`config.mk`:
```
export PLATFORM = ihp-sg13g2
export DESIGN_NAME = fetch_unit
export DESIGN_NICKNAME = d
export VERILOG_FILES = /design/src/rtl/cpu_types_pkg.sv /design/src/rtl/fetch_skid_buf.sv /design/src/rtl/fetch_unit.sv
export SDC_FILE = /design/constraint.sdc
export NUM_CORES = 1
export LEC_CHECK = 0
export BUFFER_PORTS_ARGS = -buffer_cell sg13g2_buf_1
export CAP_MARGIN = 40
export CELL_PAD_IN_SITES_DETAIL_PLACEMENT = 1
export CELL_PAD_IN_SITES_GLOBAL_PLACEMENT = 1
export CORE_UTILIZATION = 43
export CTS_CLUSTER_DIAMETER = 150
export DETAILED_ROUTE_END_ITERATION = 7
export GPL_ROUTABILITY_DRIVEN = 0
export GPL_TIMING_DRIVEN = 0
export PLACE_DENSITY = 0.82
export SLEW_MARGIN = 15
export SYNTH_ARGS = -nofsm -noshare
export SYNTH_HDL_FRONTEND = slang
export SYNTH_SLANG_ARGS = --single-unit
```
`constraint.sdc`:
```
create_clock -name CLK -period 2.32 [get_ports CLK]
set_input_delay 0.696 -clock CLK [delete_from_list [all_inputs] [get_ports CLK]]
set_output_delay 0.696 -clock CLK [all_outputs]
set_load 0.05 [all_outputs]
```
`src/rtl/cpu_types_pkg.sv`:
```
// Shared CPU front-end types: fetch FSM states, the machine word and the PC step.
package cpu_types_pkg;

    localparam int unsigned WORD_BITS = 32;
    localparam int unsigned PC_INC    = 4;

    typedef logic [WORD_BITS-1:0] word_t;

    typedef enum logic [1:0] {
        FETCH,
        DROP,
        HALTED
    } fetch_state_t;

endpackage

```
`src/rtl/fetch_skid_buf.sv`:
```
// One-entry (ins, npc) holding register with load/unload/flush; used by fetch_unit
// only when FETCH_SKID_EN is defined. Flush wins over load, load wins over unload.
module fetch_skid_buf #(
    parameter int unsigned WORD_W = 32
) (
    input  logic              CLK,
    input  logic              RST,
    input  logic              load,
    input  logic              unload,
    input  logic              flush,
    input  logic [WORD_W-1:0] d_ins,
    input  logic [WORD_W-1:0] d_npc,
    output logic              valid,
    output logic [WORD_W-1:0] q_ins,
    output logic [WORD_W-1:0] q_npc
);

    logic              valid_q, valid_d;
    logic [WORD_W-1:0] ins_q, ins_d;
    logic [WORD_W-1:0] npc_q, npc_d;

    always_comb begin
        // NOTE: every _d takes its held value first, so no path through the block leaves it unassigned and no latch is inferred.
        valid_d = valid_q;
        ins_d   = ins_q;
        npc_d   = npc_q;
        if (flush) begin
            valid_d = 1'b0;
        end else if (load) begin
            valid_d = 1'b1;
            ins_d   = d_ins;
            npc_d   = d_npc;
        end else if (unload) begin
            valid_d = 1'b0;
        end
    end

    always_ff @(posedge CLK) begin
        // NOTE: non-blocking assignments so every flop updates from pre-edge values whatever the statement order.
        if (RST) begin
            valid_q <= 1'b0;
            ins_q   <= '0;
            npc_q   <= '0;
        end else begin
            valid_q <= valid_d;
            ins_q   <= ins_d;
            npc_q   <= npc_d;
        end
    end

    assign valid = valid_q;
    assign q_ins = ins_q;
    assign q_npc = npc_q;

endmodule

```
`src/rtl/fetch_unit.sv`:
```
// Instruction-fetch stage: owns the PC, drives the I-memory read port and hands registered
// instructions to decode. Define FETCH_SKID_EN to add a one-entry skid buffer behind the output.
module fetch_unit
    import cpu_types_pkg::*;
#(
    parameter int unsigned       WORD_W = 32,
    parameter logic [WORD_W-1:0] PC0    = '0
) (
    input  logic              CLK,
    input  logic              RST,
    input  logic              ihit,
    input  logic [WORD_W-1:0] iload,
    output logic              iREN,
    output logic [WORD_W-1:0] iaddr,
    input  logic              stall,
    input  logic              redirect,
    input  logic [WORD_W-1:0] redirectPC,
    input  logic              halt,
    output logic [WORD_W-1:0] ins,
    output logic [WORD_W-1:0] npc,
    output logic              insValid,
    output logic              halted
);

    fetch_state_t      state_q, state_d;
    logic [WORD_W-1:0] pc_q, pc_d;
    logic [WORD_W-1:0] ins_q, ins_d;
    logic [WORD_W-1:0] npc_q, npc_d;
    logic [WORD_W-1:0] pend_pc_q, pend_pc_d;
    logic              ins_valid_q, ins_valid_d;
    logic              halt_pend_q, halt_pend_d;

    logic [WORD_W-1:0] pc_inc;
    logic [WORD_W-1:0] redirect_pc;
    logic              out_full;
    logic              fetch_fire;
    logic              req_open;

    assign pc_inc      = pc_q + WORD_W'(PC_INC);
    assign redirect_pc = {redirectPC[WORD_W-1:2], 2'b00};

`ifdef FETCH_SKID_EN
    logic              skid_valid;
    logic              skid_load;
    logic              skid_unload;
    logic              skid_flush;
    logic [WORD_W-1:0] skid_ins;
    logic [WORD_W-1:0] skid_npc;

    fetch_skid_buf #(.WORD_W(WORD_W)) u_skid (
        .CLK    (CLK),
        .RST    (RST),
        .load   (skid_load),
        .unload (skid_unload),
        .flush  (skid_flush),
        .d_ins  (iload),
        .d_npc  (pc_inc),
        .valid  (skid_valid),
        .q_ins  (skid_ins),
        .q_npc  (skid_npc)
    );

    assign out_full = ins_valid_q && skid_valid;
`else
    assign out_full = ins_valid_q && stall;
`endif

    // A request already on the bus can never be withdrawn, so a redirect/halt against it must wait in DROP.
    assign iREN       = !RST && (((state_q == FETCH) && !out_full) || (state_q == DROP));
    assign fetch_fire = (state_q == FETCH) && iREN && ihit;
    assign req_open   = iREN && !ihit;

    always_comb begin
        state_d     = state_q;
        pc_d        = pc_q;
        ins_d       = ins_q;
        npc_d       = npc_q;
        ins_valid_d = ins_valid_q;
        pend_pc_d   = pend_pc_q;
        halt_pend_d = halt_pend_q;
`ifdef FETCH_SKID_EN
        skid_load   = 1'b0;
        skid_unload = 1'b0;
        skid_flush  = halt || redirect;
`endif
        if (halt || redirect) begin
            ins_valid_d = 1'b0;
        end

        unique case (state_q)
            FETCH: begin
                if (halt) begin
                    if (req_open) begin
                        state_d     = DROP;
                        halt_pend_d = 1'b1;
                    end else begin
                        state_d = HALTED;
                    end
                end else if (redirect) begin
                    if (req_open) begin
                        state_d   = DROP;
                        pend_pc_d = redirect_pc;
                    end else begin
                        pc_d = redirect_pc;
                    end
                end else if (fetch_fire) begin
                    pc_d = pc_inc;
`ifdef FETCH_SKID_EN
                    if (ins_valid_q && stall) begin
                        skid_load = 1'b1;
                    end else begin
                        ins_d       = iload;
                        npc_d       = pc_inc;
                        ins_valid_d = 1'b1;
                    end
`else
                    ins_d       = iload;
                    npc_d       = pc_inc;
                    ins_valid_d = 1'b1;
`endif
                end else if (!stall) begin
`ifdef FETCH_SKID_EN
                    if (skid_valid) begin
                        ins_d       = skid_ins;
                        npc_d       = skid_npc;
                        skid_unload = 1'b1;
                    end else begin
                        ins_valid_d = 1'b0;
                    end
`else
                    ins_valid_d = 1'b0;
`endif
                end
            end
            DROP: begin
                if (redirect) begin
                    pend_pc_d = redirect_pc;
                end
                if (halt) begin
                    halt_pend_d = 1'b1;
                end
                if (ihit) begin
                    if (halt_pend_q || halt) begin
                        state_d = HALTED;
                    end else begin
                        pc_d    = redirect ? redirect_pc : pend_pc_q;
                        state_d = FETCH;
                    end
                end
            end
            HALTED: begin
                ins_valid_d = 1'b0;
            end
            default: begin
                state_d = FETCH;
            end
        endcase
    end

    always_ff @(posedge CLK) begin
        if (RST) begin
            state_q     <= FETCH;
            pc_q        <= PC0;
            ins_q       <= '0;
            npc_q       <= '0;
            ins_valid_q <= 1'b0;
            pend_pc_q   <= '0;
            halt_pend_q <= 1'b0;
        end else begin
            state_q     <= state_d;
            pc_q        <= pc_d;
            ins_q       <= ins_d;
            npc_q       <= npc_d;
            ins_valid_q <= ins_valid_d;
            pend_pc_q   <= pend_pc_d;
            halt_pend_q <= halt_pend_d;
        end
    end

    assign iaddr    = pc_q;
    assign ins      = ins_q;
    assign npc      = npc_q;
    assign insValid = ins_valid_q;
    assign halted   = (state_q == HALTED);

endmodule
```
==> run metrics, run 1 <==
status finished, violations left; failing checks max-fanout violations; routed vias/inst 5.73; critical path, cell by cell buf_1 > nor2b_1 > and4_2 > buf_1 > buf_2 > buf_1 > buf_1 > nand2_1 > o21ai_1; sequential area share after synthesis 51.2%; Fmax 455 MHz; unrepaired setup endpoints after global routing false; total gr overflow 0; crit path to npc[21]; core box area 28400 sq um; # port buffers 162; Slew Viols, Final 0; # DRC 0; initial antenna violation count 0; WL Metal3 17200 microns; Yosys top cell by area dfrbpq_1; PD cells 406 nW/um^2; TritonRoute pass-1 iters 5; R2R setup slack 0.20 ns; Final min period 2.20 ns; Post-Synthesis Cells 831; io pins 169; die footprint 42600 sq um; Flop pwr share 48.0%; Comb power frac 8.9%; main area contributors after synthesis dfrbpq_1 (51%), nand2_1 (9.9%), a21oi_1 (8.9%); Sw Pwr 1.35 mW; final setup fails 0; setup bufs post-CTS 0; r2r endpoint npc[21]; final core occ 58.7%; initial DRC count 336; number of global-route vias before repair 7522; Slew @ Worst Pin 0.488 ns; footprint of the multi-input gates 5450 sq um; Worst Hold Class reg2reg; Routed Antenna Nets 0; DRT Wirelength 38100 microns; Inserted Diodes 0; CTS Buffer Depth 3; Metal2 WL 19500 microns; R2R cell count 10; CP peak stage delay 0.35 ns; root buffer cell buf_8; critical path depth 9; Fin. Hold Viols 0; hold slack 0.277 ns; max-fanout violation count 1; Well Taps 0; clock power share 43.1%; global-route wire length before repair 56600 microns; reg2reg start state_q[1]; GRT Util Overall 12.0%; Leak Pwr 681 nW; register area 6470 sq um; Initial Utilization 44.4%; slowest CP cell and4_2; CP startpoint ihit; row cnt 44; Yosys top cell area share 51.2%; Netlist cell types 30; TritonCTS clock tree built; clock slew at reported path FFs 0.03 ns; CP bufs+invs 5; yosys warns 1; setup_tns 0 ns; total number of vias 7059; internal power 5.42 mW; Worst Path Required 2.55 ns; WS Path Type in2reg; fin nets 1300; worst-skew pair later-pin latency 0.37 ns; clk sink count 132; placed cells 1180; width of the die 206 microns; switching fraction of total power 19.9%; Syn Area/Cell 15.2 sq um; synthesized cell area 12600 sq um; MaxCap Viol Count 0; Layout fillers 2041; Final Cycle Share 94.8%; CTS Buf Count 49; Non-Filler Instances 1232; WL/cell 30.9 microns; DR WL Metal4 1420 microns; Top Layer Used Metal4; pin count of the biggest net entering global routing 17; Post-DP HPWL 30200 microns; Final Skew 0.00561 ns; CP most frequent cell buf_1; Synth Flop Type dfrbpq_1; Crit path max-delay family buffers and inverters; H-tree levels 5; Peak VDD IR 6.95 mV; Critical Path End Type flop; CP Data Arrival Time 2.43 ns; share of layout cells above drive strength 1 4.71%; die height 206 microns; crit path launch type input pin; #FFs+latches synth 132; area grow syn2layout 32.1%; max_slew headroom 80.5%; CP max FO 8
-- state kept, by name (all words and copies together), names as in the netlist --
name,flops
iaddr,32
insValid,1
state_q,2
halt_pend_q,1
npc,32
pend_pc_q,32
ins,32
-- per-layer routing --
metal   vias to the layer above  track usage (%)
Metal1                     3593                -
Metal2                     3287             29.4
Metal3                      179             19.2
Metal4                        0            0.365
Metal5                        -                0
-- through the flow --
stage / instance area, sq um / setup slack (ns) / power (mW)
floorplan: 13600 / 0.402 / 3.63
global placement: 14700 / -0.134 / 3.82
detailed placement: 15200 / -0.473 / 3.86
CTS: 16700 / 0.0633 / 6.77
global route: 16700 / 0.0156 / 6.95
finish: 16700 / 0.121 / 6.76
-- synthesized netlist by cell type, drive strengths merged (2+ instances only) --
cell type / n
nand2: 172
dfrbpq: 132
a21oi: 124
buf: 79
nor2: 66
o21ai: 64
a22oi: 20
xor2: 20
nor3: 19
nand3: 16
nand4: 16
nor2b: 16
inv: 15
and2: 13
a221oi: 12
nand2b: 10
xnor2: 9
a21o: 5
nand3b: 5
nor4: 5
or2: 4
and4: 3
and3: 2
mux2: 2
-- layout by cell type (no fill, tap or decap) --
master	Yosys	final
and3_1	2	2
nand2_1	172	172
inv_1	15	19
xor2_1	20	20
a21o_1	5	5
buf_1	74	290
buf_4	1	1
nor2_1	66	66
nor4_2	2	2
tiehi	1	132
nor4_1	3	3
or3_1	1	1
a221oi_1	12	12
buf_8	2	35
dfrbpq_1	132	132
nand3b_1	5	5
xnor2_1	9	9
buf_2	2	3
and2_1	13	13
mux2_1	2	2
nand4_1	16	16
and4_2	0	1
buf_16	0	16
a21oi_1	124	124
and4_1	3	2
nor2b_1	16	16
or2_1	4	4
a22oi_1	20	20
o21ai_1	64	64
nand2b_1	10	10
nand3_1	16	16
nor3_1	19	19
-- what timing repair did --
| action | in CTS | in global routing |
|---|---|---|
| gates resized for setup | 1 | 1 |
| endpoints found under the setup margin | 3 | 3 |
| pin swaps | 0 | 0 |
| hold buffers | 0 | 0 |
-- how the worst min path moves through the flow --
stage,startpoint,endpoint,cells after the start
2_1_floorplan,pend_pc_q[0],pend_pc_q[0],1
3_3_place_gp,pend_pc_q[0],pend_pc_q[0],1
3_5_place_dp,pend_pc_q[0],pend_pc_q[0],1
4_1_cts,pend_pc_q[0],pend_pc_q[0],1
5_1_grt,pend_pc_q[1],pend_pc_q[1],1
6_report,pend_pc_q[0],pend_pc_q[0],1
-- layout make-up --
class | instances | share of cell area [%]
clock inverter | 4 | 0.131
tie | 132 | 5.74
inverter | 15 | 0.490
timing repair buffer | 218 | 9.50
sequential | 132 | 38.8
multi-input combinational | 604 | 32.7
clock buffer | 49 | 9.02
buffer | 78 | 3.66
-- logic make-up (layout without fill, tap and decap cells) --
| logic type | after synthesis | in the layout | synth area share (%) |
|---|---|---|---|
| XOR/XNOR | 29 | 29 | 3.34 |
| flip-flops | 132 | 132 | 51.2 |
| buffers and inverters | 94 | 364 | 5.54 |
| AND/OR/NAND/NOR | 348 | 348 | 22.4 |
| AO/OA/AOI/OAI | 225 | 225 | 17.1 |
| other | 1 | 132 | 0.0575 |
| multiplexers | 2 | 2 | 0.288 |
-- power groups by stage --
| stage | combinational (mW) | sequential, mW | clock, mW |
|---|---|---|---|
| after floorplan | 0.278 | 3.35 | 0 |
| after global placement | 0.549 | 3.27 | 0 |
| after detailed placement | 0.589 | 3.27 | 0 |
| after CTS | 0.594 | 3.25 | 2.92 |
| after global routing | 0.655 | 3.25 | 3.04 |
| final | 0.600 | 3.25 | 2.92 |
Power figures use the tool's default switching activity.
==> run 2, diff against run 1 <==
Settings changed: CORE_UTILIZATION 43 to 46, PLACE_DENSITY 0.82 to 0.87.
Clock period 2.32 ns to 2.81 ns, I/O delays scaled along.
==> run metrics, run 2 (synthesized netlist as in run 1, its figures left out) <==
Cell Area, Placed 15200 sq um (unchanged); r2r endpoint ins[29]; worst-skew pair later-pin latency 0.38 ns (about the same); row cnt 43 (-2.3%); Final Skew 0.0152 ns (+0.00956 ns); max-fanout violation count 1 (unchanged); DRT Wirelength 37900 microns (-0.44%); Hold Path Stages 1 (unchanged); post-route setup slack 0.256 ns (+0.135 ns); unrepaired setup endpoints after global routing false; Peak VDD IR 4.96 mV (-29%); Post-CTS Hold Fix Bufs 0 (unchanged); die height 201 microns (-2.8%); commonest cells after routing, fill and taps aside buf_1 (292), nand2_1 (172), dfrbpq_1 (132), tiehi (132), a21oi_1 (124); total number of vias 7215 (+2.2%); die footprint 40300 sq um (-5.4%); worst slack at placement -0.0947 ns (+0.379 ns); TritonCTS clock tree built; PD cells 335 nW/um^2 (-17%); fin nets 1301 (+0.077%); initial antenna violation count 0 (unchanged); clock slew at reported path FFs 0.02 ns (about the same); Well Taps 0 (unchanged); MaxCap Viol Count 0 (unchanged); Final min period 2.55 ns; CP max FO 8 (unchanged); Design Power 5.59 mW (-17%); pin count of the biggest net entering global routing 17 (unchanged); share of layout cells above drive strength 1 4.54% (-0.17 points); Inserted Diodes 0 (unchanged); Worst Path Required 3.05 ns (+0.50 ns); Slew Viols, Final 0 (unchanged); Hold Path Sink pend_pc_q[1]; TritonRoute pass-1 iters 4 (-1); WS Path Type in2reg; Leak Pwr 578 nW (-15%); Fmax 392 MHz; reg2reg start state_q[1]; placed cells 1180 (unchanged); Final Cycle Share 90.9%; setup bufs post-CTS 0 (unchanged); Non-Filler Instances 1233 (+0.081%); routed vias/inst 5.85 (+2.1%); CTS resizes 0 (-1); io pins 169 (unchanged); Worst Hold Class reg2reg; Slew @ Worst Pin 0.473 ns (-0.0150 ns); status finished, violations left; R2R setup slack 0.47 ns (+0.27 ns); global-route wire length before repair 56200 microns (-0.66%); H-tree levels 5 (unchanged); clk sink count 132 (unchanged); final setup fails 0 (unchanged); Critical Path End Type flop; CP Data Arrival Time 2.79 ns (+0.36 ns); GRT Util Overall 12.6% (+0.61 points); Fin. Hold Viols 0 (unchanged); Hold Startpoint pend_pc_q[1]; initial DRC count 394 (+17%); number of global-route vias before repair 7435 (-1.2%); Initial Utilization 47.0% (+2.6 points); # DRC 0 (unchanged); WL/cell 30.8 microns (-0.52%); Post-DP HPWL 29600 microns (-1.9%); crit path launch type input pin; area grow syn2layout 32.2% (about the same); R2R cell count 11 (+1); CTS Buffer Depth 3 (unchanged); fin area 16700 sq um (about the same); total gr overflow 0 (unchanged); failing checks max-fanout violations; # port buffers 162 (unchanged); max_slew headroom 81.1% (+0.60 points); register area 6470 sq um (unchanged); CTS Buf Count 49 (unchanged); Routed Antenna Nets 0 (unchanged); leading cell type in the layout, fill and taps excluded buf_1; root buffer cell buf_8; Layout fillers 1915 (-6.2%); core box area 26800 sq um (-5.6%); footprint of the multi-input gates 5450 sq um (about the same); width of the die 201 microns (-2.8%)
[run 2: final cells by class]
type	count	area share [%]
Timing Repair Buffer	218	9.49
Tie cell	132	5.74
Clock buffer	49	9.02
Multi-Input combinational cell	604	32.7
Inverter	15	0.490
Buffer	79	3.70
Sequential cell	132	38.8
Clock inverter	4	0.131
[run 2: critical path, stage by stage]
cell	delay, ns
buf_1	0.12
nor2b_1	0.18
and4_1	0.19
buf_1	0.25
buf_1	0.23
buf_1	0.29
buf_1	0.20
buf_1	0.25
nand2_1	0.13
a21oi_1	0.09
[run 2: layer usage]
layer | up-vias | global-route usage, % | wire, microns
Metal1 | 3601 | - | -
Metal2 | 3403 | 31.7 | 19500
Metal3 | 207 | 19.7 | 16700
Metal4 | 4 | 0.355 | 1650
Metal5 | - | 0 | 19
[run 2: worst max path at each step]
stage               from  endpoint  slack (ns)
finish              ihit   ins[29]        0.26
global route        ihit   ins[29]        0.09
CTS                 ihit   ins[29]        0.26
detailed placement  ihit   ins[29]       -0.09
global placement    ihit   ins[29]        0.26
floorplan            RST      iREN        0.60
[run 2: report_power, final]
group | internal [mW] | switching, mW
Clock | 1.69 | 0.717
Sequential | 2.64 | 0.0383
Combinational | 0.140 | 0.358
[run 2: through the flow]
stage / TNS (ns) / hold WS [ns] / utilization (%)
finish: 0 / 0.277 / 62.1
detailed placement: -0.146 / 0.268 / 56.5
floorplan: 0 / 0.255 / -
global placement: 0 / 0.265 / 54.9
CTS: 0 / 0.276 / 62.1
global route: 0 / 0.284 / 62.1
==> run 3, diff against run 2 <==
Settings changed: ABC_AREA set to 1, CORE_UTILIZATION 46 to 35, MAX_ROUTING_LAYER set to Metal4, PLACE_DENSITY 0.87 to 0.7.
==> run metrics, run 3 <==
status finished, violations left; failing checks max-fanout violations; Final Skew 0.00722 ns (-0.00796 ns); share of layout cells above drive strength 1 6.12% (+1.6 points); final core occ 48.7% (-13 points); #FFs+latches synth 132 (unchanged); TritonRoute pass-1 iters 4 (unchanged); Non-Filler Instances 1160 (-5.9%); Cell Area, Placed 14200 sq um (-6.6%); Worst Path Required 3.05 ns (about the same); worst slack at placement -0.182 ns (-0.0877 ns); commonest cells after routing, fill and taps aside buf_1 (266), inv_1 (132), a21oi_1 (132), tiehi (132), dfrbpq_1 (131); footprint of the multi-input gates 4120 sq um (-24%); synthesized cell area 11700 sq um (-7.6%); # port buffers 166 (+2.5%); Critical Path End Type flop; Design Power 7.18 mW (+28%); Leak Pwr 1000 nW (+74%); CTS Buf Count 49 (unchanged); crit path launch type input pin; # DRC 0 (unchanged); Fin. Hold Viols 0 (unchanged); Post-Synthesis Cells 755 (-9.1%); reg2reg start iaddr[2]; register area 6470 sq um (about the same); Synth Flop Type dfrbpq_1; setup_tns 0 ns (unchanged); main area contributors after synthesis dfrbpq_1 (55%), a21oi_1 (10%), o21ai_1 (8.8%); initial DRC count 250 (-37%); Inserted Diodes 0 (unchanged); core box area 32300 sq um (+20%); Routed Antenna Nets 0 (unchanged); row cnt 47 (+9.3%); CP most frequent cell buf_1; H-tree levels 5 (unchanged); root buffer cell buf_8; io pins 169 (unchanged); worst-skew pair later-pin latency 0.37 ns (about the same); final setup fails 0 (unchanged); sequential area share after synthesis 55.4% (+4.2 points); Yosys top cell area share 55.4% (+4.2 points); CTS Buffer Depth 3 (unchanged); yosys warns 1 (unchanged); total number of vias 6165 (-15%); critical path, cell by cell buf_1 > nor2_1 > nand2_1 > inv_1 > a21oi_1 > o21ai_1 > nand2_1 > nor2_1 > buf_1 > buf_1 > buf_2 > buf_1 > buf_1 > buf_1 > a21oi_1; routed vias/inst 5.31 (-9.2%); total gr overflow 0 (unchanged); leading cell type in the layout, fill and taps excluded buf_1; Worst Hold Class reg2reg; r2r endpoint npc[31]; number of global-route vias before repair 6861 (-7.7%); synth cell count leaders a21oi_1 (132), dfrbpq_1 (132), inv_1 (128), o21ai_1 (113), nand2_1 (48); GRT Util Overall 12.7% (+0.12 points); R2R cell count 18 (+7); Netlist cell types 30 (unchanged); Hold Path Sink pend_pc_q[0]; clk sink count 132 (unchanged); max-fanout violation count 1 (unchanged); MaxCap Viol Count 0 (unchanged); unrepaired setup endpoints after global routing false; clock slew at reported path FFs 0.03 ns (about the same); Peak VDD IR 5.19 mV (+4.6%); die height 218 microns (+8.4%); Fmax 389 MHz (-0.74%); Well Taps 0 (unchanged); max_slew headroom 88.3% (+7.2 points); R2R setup slack 0.31 ns (-0.16 ns); pin count of the biggest net entering global routing 17 (unchanged); Post-DP HPWL 25900 microns (-13%); width of the die 218 microns (+8.4%); PD cells 456 nW/um^2 (+36%); placed cells 1098 (-6.9%); Slew @ Worst Pin 0.292 ns (-0.180 ns); global-route wire length before repair 48900 microns (-13%); WL/cell 27.8 microns (-9.8%); initial antenna violation count 0 (unchanged); Hold Path Stages 1 (unchanged); DRT Wirelength 32200 microns (-15%); CP peak stage delay 0.24 ns (-0.05 ns); TritonCTS clock tree built; Hold Startpoint pend_pc_q[0]; hold slack 0.285 ns (+0.00819 ns); WS Path Type in2reg; die footprint 47300 sq um (+18%); CP Data Arrival Time 2.81 ns (+0.02 ns); area grow syn2layout 35.0%; Layout fillers 2313 (+21%); slowest CP cell buf_1; fin nets 1228 (-5.6%); Syn Area/Cell 15.5 sq um (+1.7%); Final min period 2.57 ns (+0.0191 ns); Slew Viols, Final 0 (unchanged); Final Cycle Share 91.6% (+0.68 points); Yosys top cell by area dfrbpq_1; fin area 15800 sq um (-5.6%); CP max FO 8 (unchanged); post-route setup slack 0.237 ns (-0.0191 ns); Initial Utilization 36.1% (-11 points)
run 3: cell types whose count changed after synthesis, sizes merged, moves of 11 or more:
cell,before,now
a21oi,124,135
buf,79,49
inv,15,129
nand2,172,52
nand4,16,4
nor2,66,42
o21ai,64,113
xor2,20,1
run 3: what timing repair did:
item	in CTS	in global routing
endpoints found under the setup margin	13	19
resized for setup	0	1
hold buffers	0	0
gates cloned	0	0
hold endpoints to repair	0	0
setup buffers	3	6
pin swaps	3	4
run 3: worst max-delay path, delay by kind of cell:
family,cells,cell delay [ns]
and+or+nand+nor,4,0.45
AOI/OAI and AO/OA,3,0.27
buffers and inverters,8,1.26
run 3: where the power goes:
| part | internal, mW | switching [mW] | total (mW) |
|---|---|---|---|
| logic | 0.391 | 1.14 | 1.53 |
| registers | 3.08 | 0.164 | 3.24 |
| clock network | 1.69 | 0.719 | 2.41 |
| total | 5.16 | 2.02 | 7.18 |
run 3: how the worst max path moves through the flow:
stage	startpoint	to	slack (ns)	cells after the start
3_5_place_dp	RST	ins[14]	-0.18	15
6_report	RST	ins[27]	0.24	15
3_3_place_gp	iaddr[2]	npc[31]	-0.04	16
4_1_cts	iaddr[2]	npc[31]	0.08	16
5_1_grt	RST	ins[14]	0.003	15
2_1_floorplan	iaddr[2]	iaddr[30]	0.40	16
run 3: kinds of logic after synthesis:
kind of cell | count (synthesis) | synth area share [%]
buffers and inverters | 178 | 9.16
and+or+nand+nor | 150 | 10.9
xor gates and xnor gates | 12 | 1.49
AOI/OAI and AO/OA | 282 | 22.9
DFF | 132 | 55.4
other | 1 | 0.0622
run 3: final cells by class:
class / instances / area share, %
Buffer: 49 / 2.32
Clock buffer: 49 / 9.55
Clock inverter: 4 / 0.138
Inverter: 129 / 4.47
Multi-Input combinational cell: 444 / 26.2
Sequential cell: 132 / 41.1
Tie cell: 132 / 6.08
Timing Repair Buffer: 221 / 10.2
run 3: layer usage:
metal | wire length [microns] | part of all wire, % | vias up | global-route usage, %
Metal1 | - | - | 3295 | -
Metal2 | 16400 | 51 | 2817 | 21.5
Metal3 | 15400 | 48 | 53 | 15.7
Metal4 | 447 | 1.4 | 0 | 0.102
Metal5 | 0 | 0 | - | -
